===== src/rtl/pc_next_unit_pkg.sv =====
// Shared types, widths and reset/trap defaults for the program-counter unit.
package pc_next_unit_pkg;

    localparam int unsigned DATA_WIDTH = 32;

    localparam logic [DATA_WIDTH-1:0] RESET_VECTOR_DEF = 32'h0000_0000;
    localparam logic [DATA_WIDTH-1:0] TRAP_VECTOR_DEF  = 32'h0000_0100;
    localparam int unsigned           INSTR_BYTES_DEF  = 4;

    // Next-PC source select
    typedef enum logic [1:0] {
        PC_SEL_SEQ  = 2'd0,
        PC_SEL_BR   = 2'd1,
        PC_SEL_JALR = 2'd2,
        PC_SEL_PEND = 2'd3
    } pc_sel_e;

    // Redirect buffering state
    typedef enum logic {
        ST_IDLE    = 1'b0,
        ST_PENDING = 1'b1
    } pc_state_e;

    // Compressed mode only needs halfword alignment; otherwise only bit1 is checked.
    function automatic logic is_misaligned(input logic [DATA_WIDTH-1:0] tgt,
                                           input logic                  allow_compressed);
        return allow_compressed ? tgt[0] : tgt[1];
    endfunction

endpackage


===== src/rtl/pc_next_unit_if.sv =====
// Redirect request inputs and PC/fault outputs of the program-counter unit.
interface pc_next_unit_if;
    import pc_next_unit_pkg::*;

    logic                  stall;
    logic                  branch_taken;
    logic [DATA_WIDTH-1:0] offset;
    logic                  jalr_en;
    logic [DATA_WIDTH-1:0] jalr_base;
    logic [DATA_WIDTH-1:0] jalr_imm;

    logic [DATA_WIDTH-1:0] pc;
    logic [DATA_WIDTH-1:0] pc_plus;
    logic                  redirect_pending;
    logic                  misaligned;
    logic [DATA_WIDTH-1:0] bad_addr;

    modport master (
        output stall, branch_taken, offset, jalr_en, jalr_base, jalr_imm,
        input  pc, pc_plus, redirect_pending, misaligned, bad_addr
    );

    modport slave (
        input  stall, branch_taken, offset, jalr_en, jalr_base, jalr_imm,
        output pc, pc_plus, redirect_pending, misaligned, bad_addr
    );

endinterface


===== src/rtl/pc_target_calc.sv =====
// Combinational target arithmetic: sequential, branch and JALR targets, the
// selected redirect target and its alignment fault flag.
module pc_target_calc
    import pc_next_unit_pkg::*;
#(
    parameter int unsigned INSTR_BYTES      = INSTR_BYTES_DEF,
    parameter int unsigned ALLOW_COMPRESSED = 0
) (
    input  logic [DATA_WIDTH-1:0] pc,
    input  logic [DATA_WIDTH-1:0] offset,
    input  logic [DATA_WIDTH-1:0] jalr_base,
    input  logic [DATA_WIDTH-1:0] jalr_imm,
    input  logic [DATA_WIDTH-1:0] pend_tgt,
    input  pc_sel_e               sel,
    output logic [DATA_WIDTH-1:0] pc_plus,
    output logic [DATA_WIDTH-1:0] br_tgt,
    output logic [DATA_WIDTH-1:0] jr_tgt,
    output logic [DATA_WIDTH-1:0] sel_tgt,
    output logic                  tgt_misaligned
);

    logic [DATA_WIDTH-1:0] jr_sum;

    // All sums wrap modulo 2^DATA_WIDTH
    always_comb begin
        pc_plus = pc + DATA_WIDTH'(INSTR_BYTES);
        br_tgt  = pc + offset;
        jr_sum  = jalr_base + jalr_imm;
        jr_tgt  = {jr_sum[DATA_WIDTH-1:1], 1'b0};
    end

    always_comb begin
        sel_tgt = pc_plus;
        case (sel)
            PC_SEL_BR:   sel_tgt = br_tgt;
            PC_SEL_JALR: sel_tgt = jr_tgt;
            PC_SEL_PEND: sel_tgt = pend_tgt;
            default:     sel_tgt = pc_plus;
        endcase
    end

    // The sequential path is never checked for alignment
    always_comb begin
        tgt_misaligned = 1'b0;
        if (sel != PC_SEL_SEQ) begin
            tgt_misaligned = is_misaligned(sel_tgt, ALLOW_COMPRESSED != 0);
        end
    end

endmodule


===== src/rtl/pc_next_unit.sv =====
// Program-counter register with next-PC selection, stall-time redirect
// buffering and misaligned-target trapping.
module pc_next_unit
    import pc_next_unit_pkg::*;
#(
    parameter logic [DATA_WIDTH-1:0] RESET_VECTOR     = RESET_VECTOR_DEF,
    parameter logic [DATA_WIDTH-1:0] TRAP_VECTOR      = TRAP_VECTOR_DEF,
    parameter int unsigned           INSTR_BYTES      = INSTR_BYTES_DEF,
    parameter int unsigned           ALLOW_COMPRESSED = 0
) (
    input  logic           clk,
    input  logic           rst,
    pc_next_unit_if.slave  bus
);

    pc_state_e             state_q, state_d;
    logic [DATA_WIDTH-1:0] pc_q, pc_d;
    logic [DATA_WIDTH-1:0] pend_tgt_q, pend_tgt_d;
    logic                  mis_q, mis_d;
    logic [DATA_WIDTH-1:0] bad_q, bad_d;

    pc_sel_e               sel;
    logic [DATA_WIDTH-1:0] pc_plus;
    logic [DATA_WIDTH-1:0] br_tgt;
    logic [DATA_WIDTH-1:0] jr_tgt;
    logic [DATA_WIDTH-1:0] sel_tgt;
    logic                  tgt_misaligned;

    pc_target_calc #(
        .INSTR_BYTES      (INSTR_BYTES),
        .ALLOW_COMPRESSED (ALLOW_COMPRESSED)
    ) u_calc (
        .pc             (pc_q),
        .offset         (bus.offset),
        .jalr_base      (bus.jalr_base),
        .jalr_imm       (bus.jalr_imm),
        .pend_tgt       (pend_tgt_q),
        .sel            (sel),
        .pc_plus        (pc_plus),
        .br_tgt         (br_tgt),
        .jr_tgt         (jr_tgt),
        .sel_tgt        (sel_tgt),
        .tgt_misaligned (tgt_misaligned)
    );

    // Source priority when running: pending > JALR > branch > sequential
    always_comb begin
        sel = PC_SEL_SEQ;
        if (!bus.stall) begin
            if (state_q == ST_PENDING) begin
                sel = PC_SEL_PEND;
            end else if (bus.jalr_en) begin
                sel = PC_SEL_JALR;
            end else if (bus.branch_taken) begin
                sel = PC_SEL_BR;
            end
        end
    end

    // Next-state: buffer redirects while stalled, apply one target otherwise
    always_comb begin
        state_d    = state_q;
        pc_d       = pc_q;
        pend_tgt_d = pend_tgt_q;
        mis_d      = 1'b0;
        bad_d      = bad_q;

        if (bus.stall) begin
            if (bus.jalr_en) begin
                pend_tgt_d = jr_tgt;
                state_d    = ST_PENDING;
            end else if (bus.branch_taken) begin
                pend_tgt_d = br_tgt;
                state_d    = ST_PENDING;
            end
        end else begin
            state_d = ST_IDLE;
            if (sel == PC_SEL_SEQ) begin
                pc_d = pc_plus;
            end else if (tgt_misaligned) begin
                pc_d  = TRAP_VECTOR;
                mis_d = 1'b1;
                bad_d = sel_tgt;
            end else begin
                pc_d = sel_tgt;
            end
        end
    end

    always_ff @(posedge clk) begin
        if (rst) begin
            state_q    <= ST_IDLE;
            pc_q       <= RESET_VECTOR;
            pend_tgt_q <= '0;
            mis_q      <= 1'b0;
            bad_q      <= '0;
        end else begin
            state_q    <= state_d;
            pc_q       <= pc_d;
            pend_tgt_q <= pend_tgt_d;
            mis_q      <= mis_d;
            bad_q      <= bad_d;
        end
    end

    assign bus.pc               = pc_q;
    assign bus.pc_plus          = pc_plus;
    assign bus.redirect_pending = (state_q == ST_PENDING);
    assign bus.misaligned       = mis_q;
    assign bus.bad_addr         = bad_q;

endmodule

===== src/flat_wrapper.sv =====
// flat-port wrapper written by rule: the top's interface ports become plain ports
module pc_next_unit_flat import pc_next_unit_pkg::*;
#(
    parameter logic [DATA_WIDTH-1:0] RESET_VECTOR     = RESET_VECTOR_DEF,
    parameter logic [DATA_WIDTH-1:0] TRAP_VECTOR      = TRAP_VECTOR_DEF,
    parameter int unsigned           INSTR_BYTES      = INSTR_BYTES_DEF,
    parameter int unsigned           ALLOW_COMPRESSED = 0
)
  (clk, rst, bus_stall, bus_branch_taken, bus_offset, bus_jalr_en, bus_jalr_base, bus_jalr_imm, bus_pc, bus_pc_plus, bus_redirect_pending, bus_misaligned, bus_bad_addr);
  pc_next_unit_if bus_i ();
  input  logic clk;
  input  logic rst;
  input wire logic [$bits(bus_i.stall)-1:0] bus_stall;
  input wire logic [$bits(bus_i.branch_taken)-1:0] bus_branch_taken;
  input wire logic [$bits(bus_i.offset)-1:0] bus_offset;
  input wire logic [$bits(bus_i.jalr_en)-1:0] bus_jalr_en;
  input wire logic [$bits(bus_i.jalr_base)-1:0] bus_jalr_base;
  input wire logic [$bits(bus_i.jalr_imm)-1:0] bus_jalr_imm;
  output wire logic [$bits(bus_i.pc)-1:0] bus_pc;
  output wire logic [$bits(bus_i.pc_plus)-1:0] bus_pc_plus;
  output wire logic [$bits(bus_i.redirect_pending)-1:0] bus_redirect_pending;
  output wire logic [$bits(bus_i.misaligned)-1:0] bus_misaligned;
  output wire logic [$bits(bus_i.bad_addr)-1:0] bus_bad_addr;
  assign bus_i.stall = bus_stall;
  assign bus_i.branch_taken = bus_branch_taken;
  assign bus_i.offset = bus_offset;
  assign bus_i.jalr_en = bus_jalr_en;
  assign bus_i.jalr_base = bus_jalr_base;
  assign bus_i.jalr_imm = bus_jalr_imm;
  assign bus_pc = bus_i.pc;
  assign bus_pc_plus = bus_i.pc_plus;
  assign bus_redirect_pending = bus_i.redirect_pending;
  assign bus_misaligned = bus_i.misaligned;
  assign bus_bad_addr = bus_i.bad_addr;
  pc_next_unit #(.RESET_VECTOR(RESET_VECTOR), .TRAP_VECTOR(TRAP_VECTOR), .INSTR_BYTES(INSTR_BYTES), .ALLOW_COMPRESSED(ALLOW_COMPRESSED)) u_core (.clk(clk), .rst(rst), .bus(bus_i));
endmodule

===== config.mk =====
export PLATFORM = asap7
export DESIGN_NAME = pc_next_unit_flat
export DESIGN_NICKNAME = d
export VERILOG_FILES = /design/src/rtl/pc_next_unit_pkg.sv /design/src/rtl/pc_next_unit_if.sv /design/src/rtl/pc_target_calc.sv /design/src/rtl/pc_next_unit.sv /design/src/flat_wrapper.sv
export SDC_FILE = /design/constraint.sdc
export NUM_CORES = 1
export LEC_CHECK = 0
export BUFFER_PORTS_ARGS = -buffer_cell BUFx2_ASAP7_75t_R
export CAP_MARGIN = 15
export CORE_MARGIN = 1
export CORE_UTILIZATION = 53
export CORNER = BC
export CTS_CLUSTER_DIAMETER = 8
export DETAILED_ROUTE_END_ITERATION = 8
export PLACE_DENSITY = 0.8
export SLEW_MARGIN = 0
export SYNTH_ARGS = -nofsm -noshare
export SYNTH_HDL_FRONTEND = slang
export SYNTH_SLANG_ARGS = --single-unit

===== constraint.sdc =====
# times in ps, capacitances in fF
create_clock -name clk -period 270 [get_ports clk]
set_input_delay 13.5 -clock clk [delete_from_list [all_inputs] [get_ports clk]]
set_output_delay 13.5 -clock clk [all_outputs]
set_load 1 [all_outputs]

# == Word level (Yosys, flattened, before mapping) ==
# Index checks and enable logic that the tools add are counted.
# word_totals
word_cells,33
output_inout_bits,98
input_bits,101
reg_bits,98
# op_classes
eq_ne,3
addsub,3
n_mux,13
n_reduce_logical,7
bitwise,2
# op_table
cell,n
$mux 32,4
$pmux 32 s3,1
$add 32x32->32,2
$add 32x3->32 const B,1
$mux 2,3
$mux 1,5
$eq 2x2->1 const B,2
$reduce_bool 2->1,2
$reduce_and 3->1,1
$reduce_or 3->1,1
$eq 2x1->1 const B,1
$logic_not 2->1,1
$not 1->1,2
$reduce_and 2->1,1
$reduce_or 2->1,1

# == Longest topological paths before layout ==
# Gate-level depths: netlist of the first run.
# depth
word_depth,9
depth_mapped,11
depth_no_buf,10

# == Modules after synthesis ==
# From an unflattened synthesis of the first run, not the netlist that was laid out.
# unflattened
hier_cells,1425
area_unflattened_um2,167.276
# by_module_without_submodules
module,seq_area_each_um2,area_per_inst_um2,instances,cells_each
pc_target_calc,0.000,97.657,1,846
pc_next_unit,28.577,69.620,1,579

# == Least setup slack after synthesis of the first run ==
# Ideal clock, no wire load.
# synth_path
kind,register -> register
from,"reg u_core.pc_q[2], in the netlist u_core.bus.pc[2]"
to,"reg u_core.pc_q[27], in the netlist u_core.bus.pc[27]"
setup_slack_ps,-32.6
setup_ps,9.2
path_stages_with_launch,11
path_buffers,1
period_less_slack_ps,302.6
required_time_ps,260.8
arrival_time_ps,293.4
path_cell_list,DFFHQNx1 OR5x1 OR3x1 BUFx3 OR3x1 OR3x1 OR3x1 XNOR2x2 AO32x1 AO221x1 AO32x1
# synth_between
elab_chain_len,4
elab_cells_between_ends,5
classes_between,2 x add/sub; 3 x mux
# synth_lines
element,line,source
"start, declared",pc_next_unit.sv:17,"logic [DATA_WIDTH-1:0] pc_q, pc_d;"
"start signal, assigned",pc_next_unit.sv:99,pc_q <= pc_d;
$add 32x3->32 (*),pc_target_calc.sv:26,pc_plus = pc + DATA_WIDTH'(INSTR_BYTES);
named net bus_pc_plus[27],flat_wrapper.sv:20,output wire logic [$bits(bus_i.pc_plus)-1:0] bus_pc_plus;
$pmux 32 s3,pc_target_calc.sv:34,case (sel)
$mux 32,pc_next_unit.sv:80,end else if (tgt_misaligned) begin
$mux 32 (*),pc_next_unit.sv:78,if (sel == PC_SEL_SEQ) begin
# The timed path passes the listed nets; every way through them passes the cells marked *.
# A chain may end at the register's enable or synchronous reset.

# == Worst setup path after layout of the first run ==
# layout_path
from,"reg u_core.pc_q[16], in the netlist u_core.bus.pc[16]"
to,out bus_pc_plus[25]
# layout_between
elab_chain_len,1
# layout_lines
element,line
$add 32x3->32,pc_target_calc.sv:26
"end, declared",flat_wrapper.sv:20
# No other way between the ends.

==> run metrics, run 1 <==
fin util=between 60 and 70%; post-detailed-route DRC marker count=0; sequential fraction of the synthesis area=18.5%; post-DR wirelength/cell=2.55 µm; Worst Max-Slew Pin Slew=102 ps; Leak=136 nW; via/cell ratio=8.25; sw frac=34.4%; global route overflow=0; Synth Area per Inst=0.123 µm²; reg-to-reg slack, setup=-16 ps; Sequential Power Share=31.1%; initial DRC count=383; fmax=roughly 3400 MHz; synth unique cells=43; Tcrit/Tclk final=110%; status=finished with violations; crit path time final=~300 ps; synthesized instance count=~1,200; Place WS=-18.3 ps; vias in the first global route=about 12,000; cell with the most instances after synthesis=AND2x2; Detailed Place HPWL=3500 µm; gpl congestion=a little over 0.6; post-route ant nets=0; Yosys top cell by area=DFFHQNx1; CTS Buf Count=9; WP data arrival=284 ps; Sw Pwr=around 0.7 mW; Final Max Tran Viols=0; CP startpoint=u_core.bus.pc[16]; clk buf depth=2; final wirelength=4270 µm; failing checks=negative setup slack; first-pass GRT wire length=roughly 6400 µm; clock root cell=BUFx4; largest net degree at the start of global routing=42; share of cells above drive strength 1=between 50% and 60%; CP required=257 ps; async set-reset flop share out of synthesis=0%; critical setup path kind=flop to output pin; DR WL M4=626 µm; VDD IR-drop max=about 5.6 mV; worst hold path type=primary input to flop; Yosys warning count=1; drt first pass iters=4; Final Hold Viols=0; Ports=slightly below 200; Layout fillers=1,464; core area=283 µm²; Mapped Area=153 µm²; MaxCap Viol Count=0; total die area=360 µm²; overall global routing resource usage=13.9%; routed length on M2=1460 µm; Pwr Total=2.05 mW; Max FO, Critical Path=3; flops & latches, synth=97; Die H=19.0 µm; clock power share=a little under a fifth; reg2reg path depth=10; Comb pwr share=50.2%; worst reg2reg path endpoint=u_core.bus.bad_addr[16]; Critical Path Start Type=flop; ANT cells=0; setup ws final=-27.9 ps; H-tree depth=3; Area Overhead vs Synth=20.0%; RSZ-0062 raised after global routing=true; Die Wd=about 19 µm; Worst-Skew Late Latency=~50 ps; vias after detailed routing=approximately 14,000; Sink Count=between 90 and 100; Site Rows=62; Cell Pwr Density=about 11,000 nW/µm²; Slew headroom=68.2%; TritonCTS clock tree=done; Internal Power=about 1.3 mW; Port Buffers=about 200; M3 routed WL=2050 µm; Setup-failing EPs final=61; clock slew at reported path FFs=23 ps; Yosys top cell area share=18.5%; Main synth FF type=DFFHQNx1; starting density of the core=~54%; Setup Skew=3.97 ps; critical path capture point=bus_pc_plus[25]; Commonest cells post-synth=AND2x2 (130), INVx1 (115), DFFHQNx1 (97), XNOR2x2 (95), AO21x1 (80); # nets final=1,646; crit end category=output pin; Synth area leaders=DFFHQNx1 (19%), XNOR2x2 (10%), AND2x2 (7.4%); worst r2r src=u_core.bus.pc[4]
[worst max-delay path, stage by stage (launching register included)]
cell      delay, ps
DFFHQNx1         40
OR5x1            40
OR5x1            35
OR3x1            25
OR3x1            25
BUFx3            16
XNOR2x2          22
INVx2             6
BUFx3            12
BUFx3            12
[logic make-up after synthesis]
group,Yosys count,synth area share (%)
xor+xnor,148,15.5
simple gates,371,22.1
compound gates,403,34.1
flops,97,18.5
buf+inv,180,6.46
fa+ha+maj,37,3.23
other cells,1,0.0286
[power by group through the flow]
stage	Combinational, mW	Sequential, mW	Clock (mW)
3_3_place_gp	0.992	0.659	0
4_1_cts	1.01	0.637	0.378
5_1_grt	1.06	0.639	0.391
2_1_floorplan	0.750	0.655	0
3_5_place_dp	0.997	0.659	0
6_report	1.03	0.637	0.381
[layout by cell type, fill, tap and decap left out, types with 29 or more instances in the layout]
master and count:
MAJx2 36, INVx1 111, AO32x1 29, OR3x1 38, OR2x2 52, XNOR2x2 95
XOR2x2 53, DFFHQNx1 96, AO21x1 80, BUFx3 165, NOR2x1 29, OA211x2 38
NAND2x1 29, BUFx2 188, AND2x2 125, OA21x2 61, AND3x1 46
[worst min path at each step]
stage / depth (start not counted) / end / slack, ps / from
6_report: 3 / u_core.pend_tgt_q[20] / 2 / bus_jalr_en
5_1_grt: 3 / u_core.pend_tgt_q[20] / 1 / bus_jalr_en
4_1_cts: 2 / u_core.bus.pc[5] / 1 / bus_stall
3_5_place_dp: 1 / u_core.pend_tgt_q[20] / 40 / u_core.pend_tgt_q[20]
3_3_place_gp: 1 / u_core.pend_tgt_q[20] / 40 / u_core.pend_tgt_q[20]
2_1_floorplan: 2 / u_core.bus.redirect_pending / 25 / bus_branch_taken
[layout make-up]
type / count / area, µm² / area share [%]
timing repair buffer: 360 / 29.2 / 15.9
tie: 2 / 0.0875 / 0.0478
clock buffer: 13 / 1.94 / 1.06
sequential: 97 / 28.3 / 15.4
clock inverter: 2 / 0.175 / 0.0955
multi-input combinational: 959 / 115 / 62.7
inverter: 115 / 5.09 / 2.78
tap: 124 / 3.62 / 1.97
[timing repair]
action                                 CTS  global route
setup buffers                           20            13
endpoints found under the hold margin    9             0
resized for setup                       14             7
hold buffers                             3             0
pin swaps                               50            27
setup endpoints to repair               53            69
[state kept, by name (all words and copies together) (netlist names)]
register                     count
u_core.bus.redirect_pending      1
u_core.bus.pc                   31
u_core.bus.misaligned            1
u_core.bus.bad_addr             32
u_core.pend_tgt_q               32
[per-layer routing]
layer / vias to the layer above / GRT usage [%]
M3: 1227 / 27.9
M2: 7282 / 32.7
M7: - / 0
M1: 5120 / -
M4: 162 / 3.43
M5: 2 / 3.19
M6: 0 / 0
[stage by stage]
step	instances	cell area [µm²]	setup TNS (ps)	hold slack, ps
after detailed placement	1623	178	-303	40.4
final	1672	183	-615	1.69
after global routing	1672	183	-921	1.12
after floorplan	1238	153	-131	25.1
after global placement	1623	178	-225	40.5
after CTS	1660	182	-438	0.986
(Power assumes the default switching activity.)
==> inputs of run 2 (changes only) <==
--- a/config.mk
+++ b/config.mk
@@ -5,10 +5,11 @@
 export SDC_FILE = /design/constraint.sdc
 export NUM_CORES = 1
 export LEC_CHECK = 0
+export ABC_AREA = 1
 export BUFFER_PORTS_ARGS = -buffer_cell BUFx2_ASAP7_75t_R
 export CAP_MARGIN = 15
 export CORE_MARGIN = 1
-export CORE_UTILIZATION = 53
+export CORE_UTILIZATION = 54
 export CORNER = BC
 export CTS_CLUSTER_DIAMETER = 8
 export DETAILED_ROUTE_END_ITERATION = 8
==> run 2 against run 1 <==
  * The flow finishes with violations (negative hold slack, negative setup slack)
  * Die area up 11%
  * Clock power up 3%
  * Setup slack better by 19 ps
  * Combinational power about the same
  * Cell area up 9.1%
  * Critical path type unchanged
  * Critical endpoint is now bus_pc_plus[31]
==> run metrics, run 2 <==
fin util=62.4% (-2.4 points); MaxCap Viol Count=0 (unchanged); commonest non-fill, non-tap cell in the layout=NAND2x1; setup tns final=-32.5 ps (+582 ps); largest net degree at the start of global routing=38 (-9.5%); XOR/XNOR Fraction of Synth Area=14.1% (-1.5 points); worst r2r src=u_core.bus.pc[4]; synth unique cells=39 (-9.3%); Setup Skew=5.80 ps (+1.83 ps); placed instance area=193 µm² (+8.7%); flops & latches, synth=97 (unchanged); Tcrit/Tclk final=103% (-7.2 points); RSZ-0062 raised after global routing=true; fmax=3590 MHz (+6.9%); post-detailed-route DRC marker count=0 (unchanged); post-route ant nets=0 (unchanged); most frequent cells in the layout=NAND2x1 (237), INVx1 (211), NOR2x1 (206); Min Hold Slack=-0.455 ps (-2.14 ps); Inst Count DP=1,909 (+18%); crit end category=output pin; Final Max Tran Viols=0 (unchanged); worst hold path type=primary input to flop; clock root cell=BUFx4; Critical Path Start Type=flop; clock slew at reported path FFs=26 ps (+3 ps); WP data arrival=265 ps (-19 ps); Final Hold Viols=1 (+1); post-DR wirelength/cell=2.28 µm (-11%); cell with the most instances after synthesis=NAND2x1; Cell Pwr Density=10,300 nW/µm² (-8.1%); Mapped Area=175 µm² (+15%); Commonest cells post-synth=NAND2x1 (240), INVx1 (220), NOR2x1 (207), AOI21x1 (159), OAI21x1 (123); CP startpoint=u_core.bus.pc[2]; async set-reset flop share out of synthesis=0% (unchanged); vias in the first global route=13,200 (+7.1%); status=finished with violations; fin area=200 µm² (+9.1%); final wirelength=4490 µm (+5.2%); starting density of the core=54.8% (+0.80 points); total die area=401 µm² (+11%); Yosys warning count=1 (unchanged); Leak=136 nW (-0.51%); crit path time final=279 ps (-19.3 ps); TritonCTS clock tree=done; simple-gate share of the synthesized area=30.8% (+8.6 points); core area=320 µm² (+13%); Yosys top cell by area=DFFHQNx1; combinational family with the most area after synthesis=compound AO/OA/AOI/OAI gates; Slew headroom=63.2% (-5.0 points); synthesized instance count=1,591 (+29%); post-route insts no fill=1,968 (+18%); first-pass GRT wire length=6840 µm (+6.5%); Sink Count=97 (unchanged); post-synthesis compound-gate area fraction=30.8% (-3.3 points); Port Buffers=196 (unchanged); Area Overhead vs Synth=13.9%; drt first pass iters=4 (unchanged); overall global routing resource usage=13.3% (-0.54 points); H-tree depth=3 (unchanged); vias after detailed routing=14,400 (+4.2%); VDD IR-drop max=4.47 mV (-20%); setup ws final=-8.61 ps (+19.3 ps); Die Wd=20.0 µm (+5.5%); Pwr Total=2.05 mW (+0.21%); ANT cells=0 (unchanged); critical setup path kind=flop to output pin; Worst Max-Slew Pin Slew=118 ps (+15.9 ps); Site Rows=66 (+6.5%); # nets final=1,933 (+17%); Worst-Skew Late Latency=54 ps (+3 ps); Min-Delay Startpoint=rst; sequential fraction of the synthesis area=16.1% (-2.4 points); Max FO, Critical Path=5 (+2); Main synth FF type=DFFHQNx1; CP required=257 ps (about the same); Synth Area per Inst=0.110 µm² (-11%); via/cell ratio=7.30 (-11%); Ports=199 (unchanged); share of cells above drive strength 1=33.7% (-25 points); global route overflow=0 (unchanged); gpl congestion=0.623 (+3.3%); failing checks=negative hold slack, negative setup slack; Synth area leaders=DFFHQNx1 (16%), NAND2x1 (12%), AOI21x1 (11%); Adder-Cell Fraction of Synth Area=0.266% (-3.0 points); CTS Buf Count=9 (unchanged); Die H=20.0 µm (+5.5%); Detailed Place HPWL=3830 µm (+9.3%); Yosys top cell area share=16.1% (-2.4 points); initial DRC count=242 (-37%); clk buf depth=2 (unchanged); Setup-failing EPs final=5 (-92%); Place WS=5.79 ps (+24.1 ps)
-- run 2: cell count changes after synthesis, sizes merged, moves of 25 or more --
cell / previous run / this run
AND2: 130 / 66
AND3: 47 / 15
AO221: 28 / 3
AOI21: 25 / 159
INV: 115 / 225
MAJ: 36 / 2
NAND2: 29 / 245
NOR2: 29 / 211
OA211: 38 / 0
OAI21: 14 / 123
OR2: 52 / 13
OR3: 39 / 0
XNOR2: 95 / 49
XOR2: 53 / 105
-- run 2: final timing paths --
kind	endpoint	slack [ps]	depth (start not counted)
worst min register to register	u_core.bus.bad_addr[27]	46	2
worst min-delay path	u_core.bus.bad_addr[15]	-0.5	4
worst max-delay path	bus_pc_plus[31]	-9	10
worst max register to register	u_core.bus.bad_addr[26]	4	13
-- run 2: final cells by class --
| type | count | area [µm²] |
|---|---|---|
| Tap cell | 132 | 3.85 |
| Fill cell | 1714 | 121 |
| Clock inverter | 3 | 0.321 |
| Sequential cell | 97 | 28.4 |
| Timing Repair Buffer | 279 | 21.8 |
| Inverter | 225 | 10.0 |
| Tie cell | 2 | 0.0875 |
| Multi-Input combinational cell | 1217 | 134 |
| Clock buffer | 13 | 1.82 |
-- run 2: where the power goes --
| group | switching [mW] | total [mW] | internal [mW] | leakage [nW] |
|---|---|---|---|---|
| sequential | 0.0285 | 0.633 | 0.604 | 16.2 |
| combinational | 0.592 | 1.02 | 0.431 | 118 |
| clock | 0.212 | 0.394 | 0.182 | 1.80 |
| total | 0.833 | 2.05 | 1.22 | 136 |
-- run 2: critical path, stage by stage (launching register included) --
cell and delay (ps):
DFFHQNx1 48, NOR2x2 16, NAND2x2 14, NOR3x2 14, NAND3x2 19, NOR3x2 23, NAND2x2 20, BUFx6f 16
OAI21x1 10, NAND2x1 11, BUFx3 14
-- run 2: kinds of logic (layout without fill, tap and decap cells) --
kind of cell / after synthesis / after routing
buffers and inverters: 276 / 520
XOR/XNOR: 154 / 154
adder cells (fa/ha/maj): 3 / 3
AND/OR/NAND/NOR: 583 / 583
AO/OA/AOI/OAI: 477 / 477
flip-flops: 97 / 97
other: 1 / 2
-- run 2: repair_timing --
action                                  CTS  global route
hold buffers                              6             1
setup buffers                            16            21
hold endpoints to repair                  6             1
pin swaps                                15            17
resized for setup                        21            12
endpoints found under the setup margin   13            21
-- run 2: metal layers --
| metal | vias to the layer above | part of all wire, % | routed length, µm | track usage, % |
|---|---|---|---|---|
| M2 | 7600 | 34 | 1550 | 30.4 |
| M4 | 146 | 13 | 564 | 2.95 |
| M5 | 0 | 3.4 | 155 | 3.25 |
| M7 | - | 0 | 0 | 0 |
| M3 | 1039 | 49 | 2220 | 27.8 |
| M6 | 0 | 0 | 0 | 0 |
| M1 | 5588 | - | - | - |
==> inputs of run 3 (changes only) <==
--- a/config.mk
+++ b/config.mk
@@ -7,7 +7,7 @@
 export LEC_CHECK = 0
 export ABC_AREA = 1
 export BUFFER_PORTS_ARGS = -buffer_cell BUFx2_ASAP7_75t_R
-export CAP_MARGIN = 15
+export CAP_MARGIN = 30
 export CORE_MARGIN = 1
 export CORE_UTILIZATION = 54
 export CORNER = BC
==> constraint.sdc (replaced) <==
# times in ps, capacitances in fF
create_clock -name clk -period 250 [get_ports clk]
set_input_delay 12.5 -clock clk [delete_from_list [all_inputs] [get_ports clk]]
set_output_delay 12.5 -clock clk [all_outputs]
set_load 1 [all_outputs]
==> run 3 against run 2 <==
  * The flow finishes with violations (negative setup slack)
  * Via count up 3.8%
  * Cell area up 4.4%
  * Final cell count is 3.4% higher
  * Critical path type unchanged
  * Highest routed layer is now M7
==> run metrics, run 3 (synthesis results as in run 2) <==
clock root cell=BUFx4; Worst-Skew Late Latency=54 ps (about the same); slowest stage delay, CP=52 ps (+4 ps); vias after detailed routing=14,900 (+3.8%); Worst Max-Slew Pin Slew=125 ps (+7.70 ps); failing checks=negative setup slack; post-route ant nets=0 (unchanged); Tcrit/Tclk final=111%; WP data arrival=264 ps (about the same); RSZ-0062 raised after global routing=true; global route overflow=0 (unchanged); Setup Skew=4.61 ps (-1.19 ps); gpl congestion=0.649 (+4.1%); overall global routing resource usage=13.5% (+0.16 points); Ports=199 (unchanged); crit end category=output pin; ANT cells=0 (unchanged); post-detailed-route DRC marker count=0 (unchanged); H-tree depth=3 (unchanged); status=finished with violations; Sink Count=97 (unchanged); Setup-failing EPs final=52 (+47); VDD IR-drop max=4.01 mV (-10%); Critical Path Start Type=flop; placed instance area=196 µm² (+1.6%); CP required=238 ps (-19 ps); largest net degree at the start of global routing=31 (-18%); Die H=20.0 µm (unchanged); Final Hold Viols=0 (-1); Slew headroom=60.8% (-2.4 points); Cell Pwr Density=10,600 nW/µm² (+3.4%); initial DRC count=195 (-19%); Final Max Tran Viols=0 (unchanged); Leak=147 nW (+8.3%); starting density of the core=54.8% (unchanged); drt first pass iters=4 (unchanged); final wirelength=4630 µm (+3.0%); M3 routed WL=2280 µm (+2.5%); most frequent cells in the layout=NAND2x1 (219), INVx1 (208), NOR2x1 (192); commonest non-fill, non-tap cell in the layout=NAND2x1; critical-path cell list=NOR2x2, NAND2x2, NOR3x2, NAND3x2, NOR3x2, NAND2x2, BUFx6f, OAI21x1, AND2x2, BUFx3; TritonCTS clock tree=done; crit path time final=277 ps; Max FO, Critical Path=4 (-1); fmax=3610 MHz; vias in the first global route=13,500 (+2.5%); first-pass GRT wire length=6920 µm (+1.2%); Min Hold Slack=6.71 ps (+7.17 ps); core area=320 µm² (unchanged); via/cell ratio=7.33 (+0.37%); Pwr Total=2.21 mW (+7.9%); setup tns final=-457 ps (-425 ps); setup ws final=-26.6 ps (-18.0 ps); Area Overhead vs Synth=18.9%; post-DR wirelength/cell=2.28 µm (-0.34%); Detailed Place HPWL=3850 µm (+0.59%); DR WL M4=618 µm (+9.6%); Site Rows=66 (unchanged); Place WS=-5.09 ps (-10.9 ps); Die Wd=20.0 µm (unchanged); Crit-path slowest cell=DFFHQNx2; CTS Buf Count=9 (unchanged); Port Buffers=196 (unchanged); share of cells above drive strength 1=37.6% (+3.9 points); routed length on M2=1570 µm (+1.3%); critical setup path kind=flop to output pin; clk buf depth=2 (unchanged); total die area=401 µm² (unchanged); MaxCap Viol Count=0 (unchanged); clock slew at reported path FFs=24 ps (-2 ps); # nets final=2,000 (+3.5%); worst hold path type=primary input to flop; fin area=209 µm² (+4.4%)
[run 3: changes by cell type in the layout (fill, tap and decap cells not counted), sizes merged]
cell	delta
BUF	+64
CKINVDC	+2
INV	+1
[run 3: worst paths after layout]
kind | start | to | slack, ps | depth (start not counted)
max | u_core.bus.pc[5] | bus_pc_plus[27] | -27 | 10
max reg2reg | u_core.bus.pc[7] | u_core.bus.pc[26] | -12 | 12
min reg2reg | u_core.bus.bad_addr[18] | u_core.bus.bad_addr[18] | 46 | 2
min | bus_branch_taken | u_core.bus.redirect_pending | 7 | 5
[run 3: routing by layer]
layer,global-route usage [%],share of wire [%],up-vias
M7,0.139,0.13,-
M1,-,-,5722
M3,27.7,49,1075
M5,3.31,3.3,6
M4,3.41,13,161
M2,30.8,34,7949
M6,0.0156,0.043,4
[run 3: critical path: cells and delay by family, from the launching register on]
| family | cells | cell delay [ps] |
|---|---|---|
| AO/OA/AOI/OAI | 1 | 8 |
| buffers and inverters | 2 | 28 |
| flip-flops | 1 | 52 |
| AND/OR/NAND/NOR | 7 | 115 |
[run 3: metrics by stage]
step / util (%) / std cells
after CTS: 63.3 / 1996
after global placement: 61.3 / 1942
after floorplan: - / 1592
final: 65.1 / 2035
after detailed placement: 61.3 / 1942
after global routing: 65.1 / 2035
[run 3: where the power goes]
part / total, mW / switching [mW] / internal (mW)
Clock: 0.358 / 0.241 / 0.117
Combinational: 1.17 / 0.666 / 0.507
Sequential: 0.682 / 0.0302 / 0.652
Total: 2.21 / 0.937 / 1.28
[run 3: cell type report]
type | instances | area [µm²]
clock buffers | 10 | 1.04
repair buffers | 346 | 28.4
tie cells | 2 | 0.0875
inverters | 225 | 10.1
multi-input cells | 1217 | 136
fillers | 1617 | 112
well taps | 132 | 3.85
flip-flops and latches | 97 | 28.3
clock inverters | 6 | 1.02
[run 3: what timing repair did]
item	CTS	global route
endpoints found under the hold margin	17	0
pin swaps	46	68
hold buffers	7	0
endpoints found under the setup margin	33	65
setup buffers	32	42
gates resized for setup	38	48
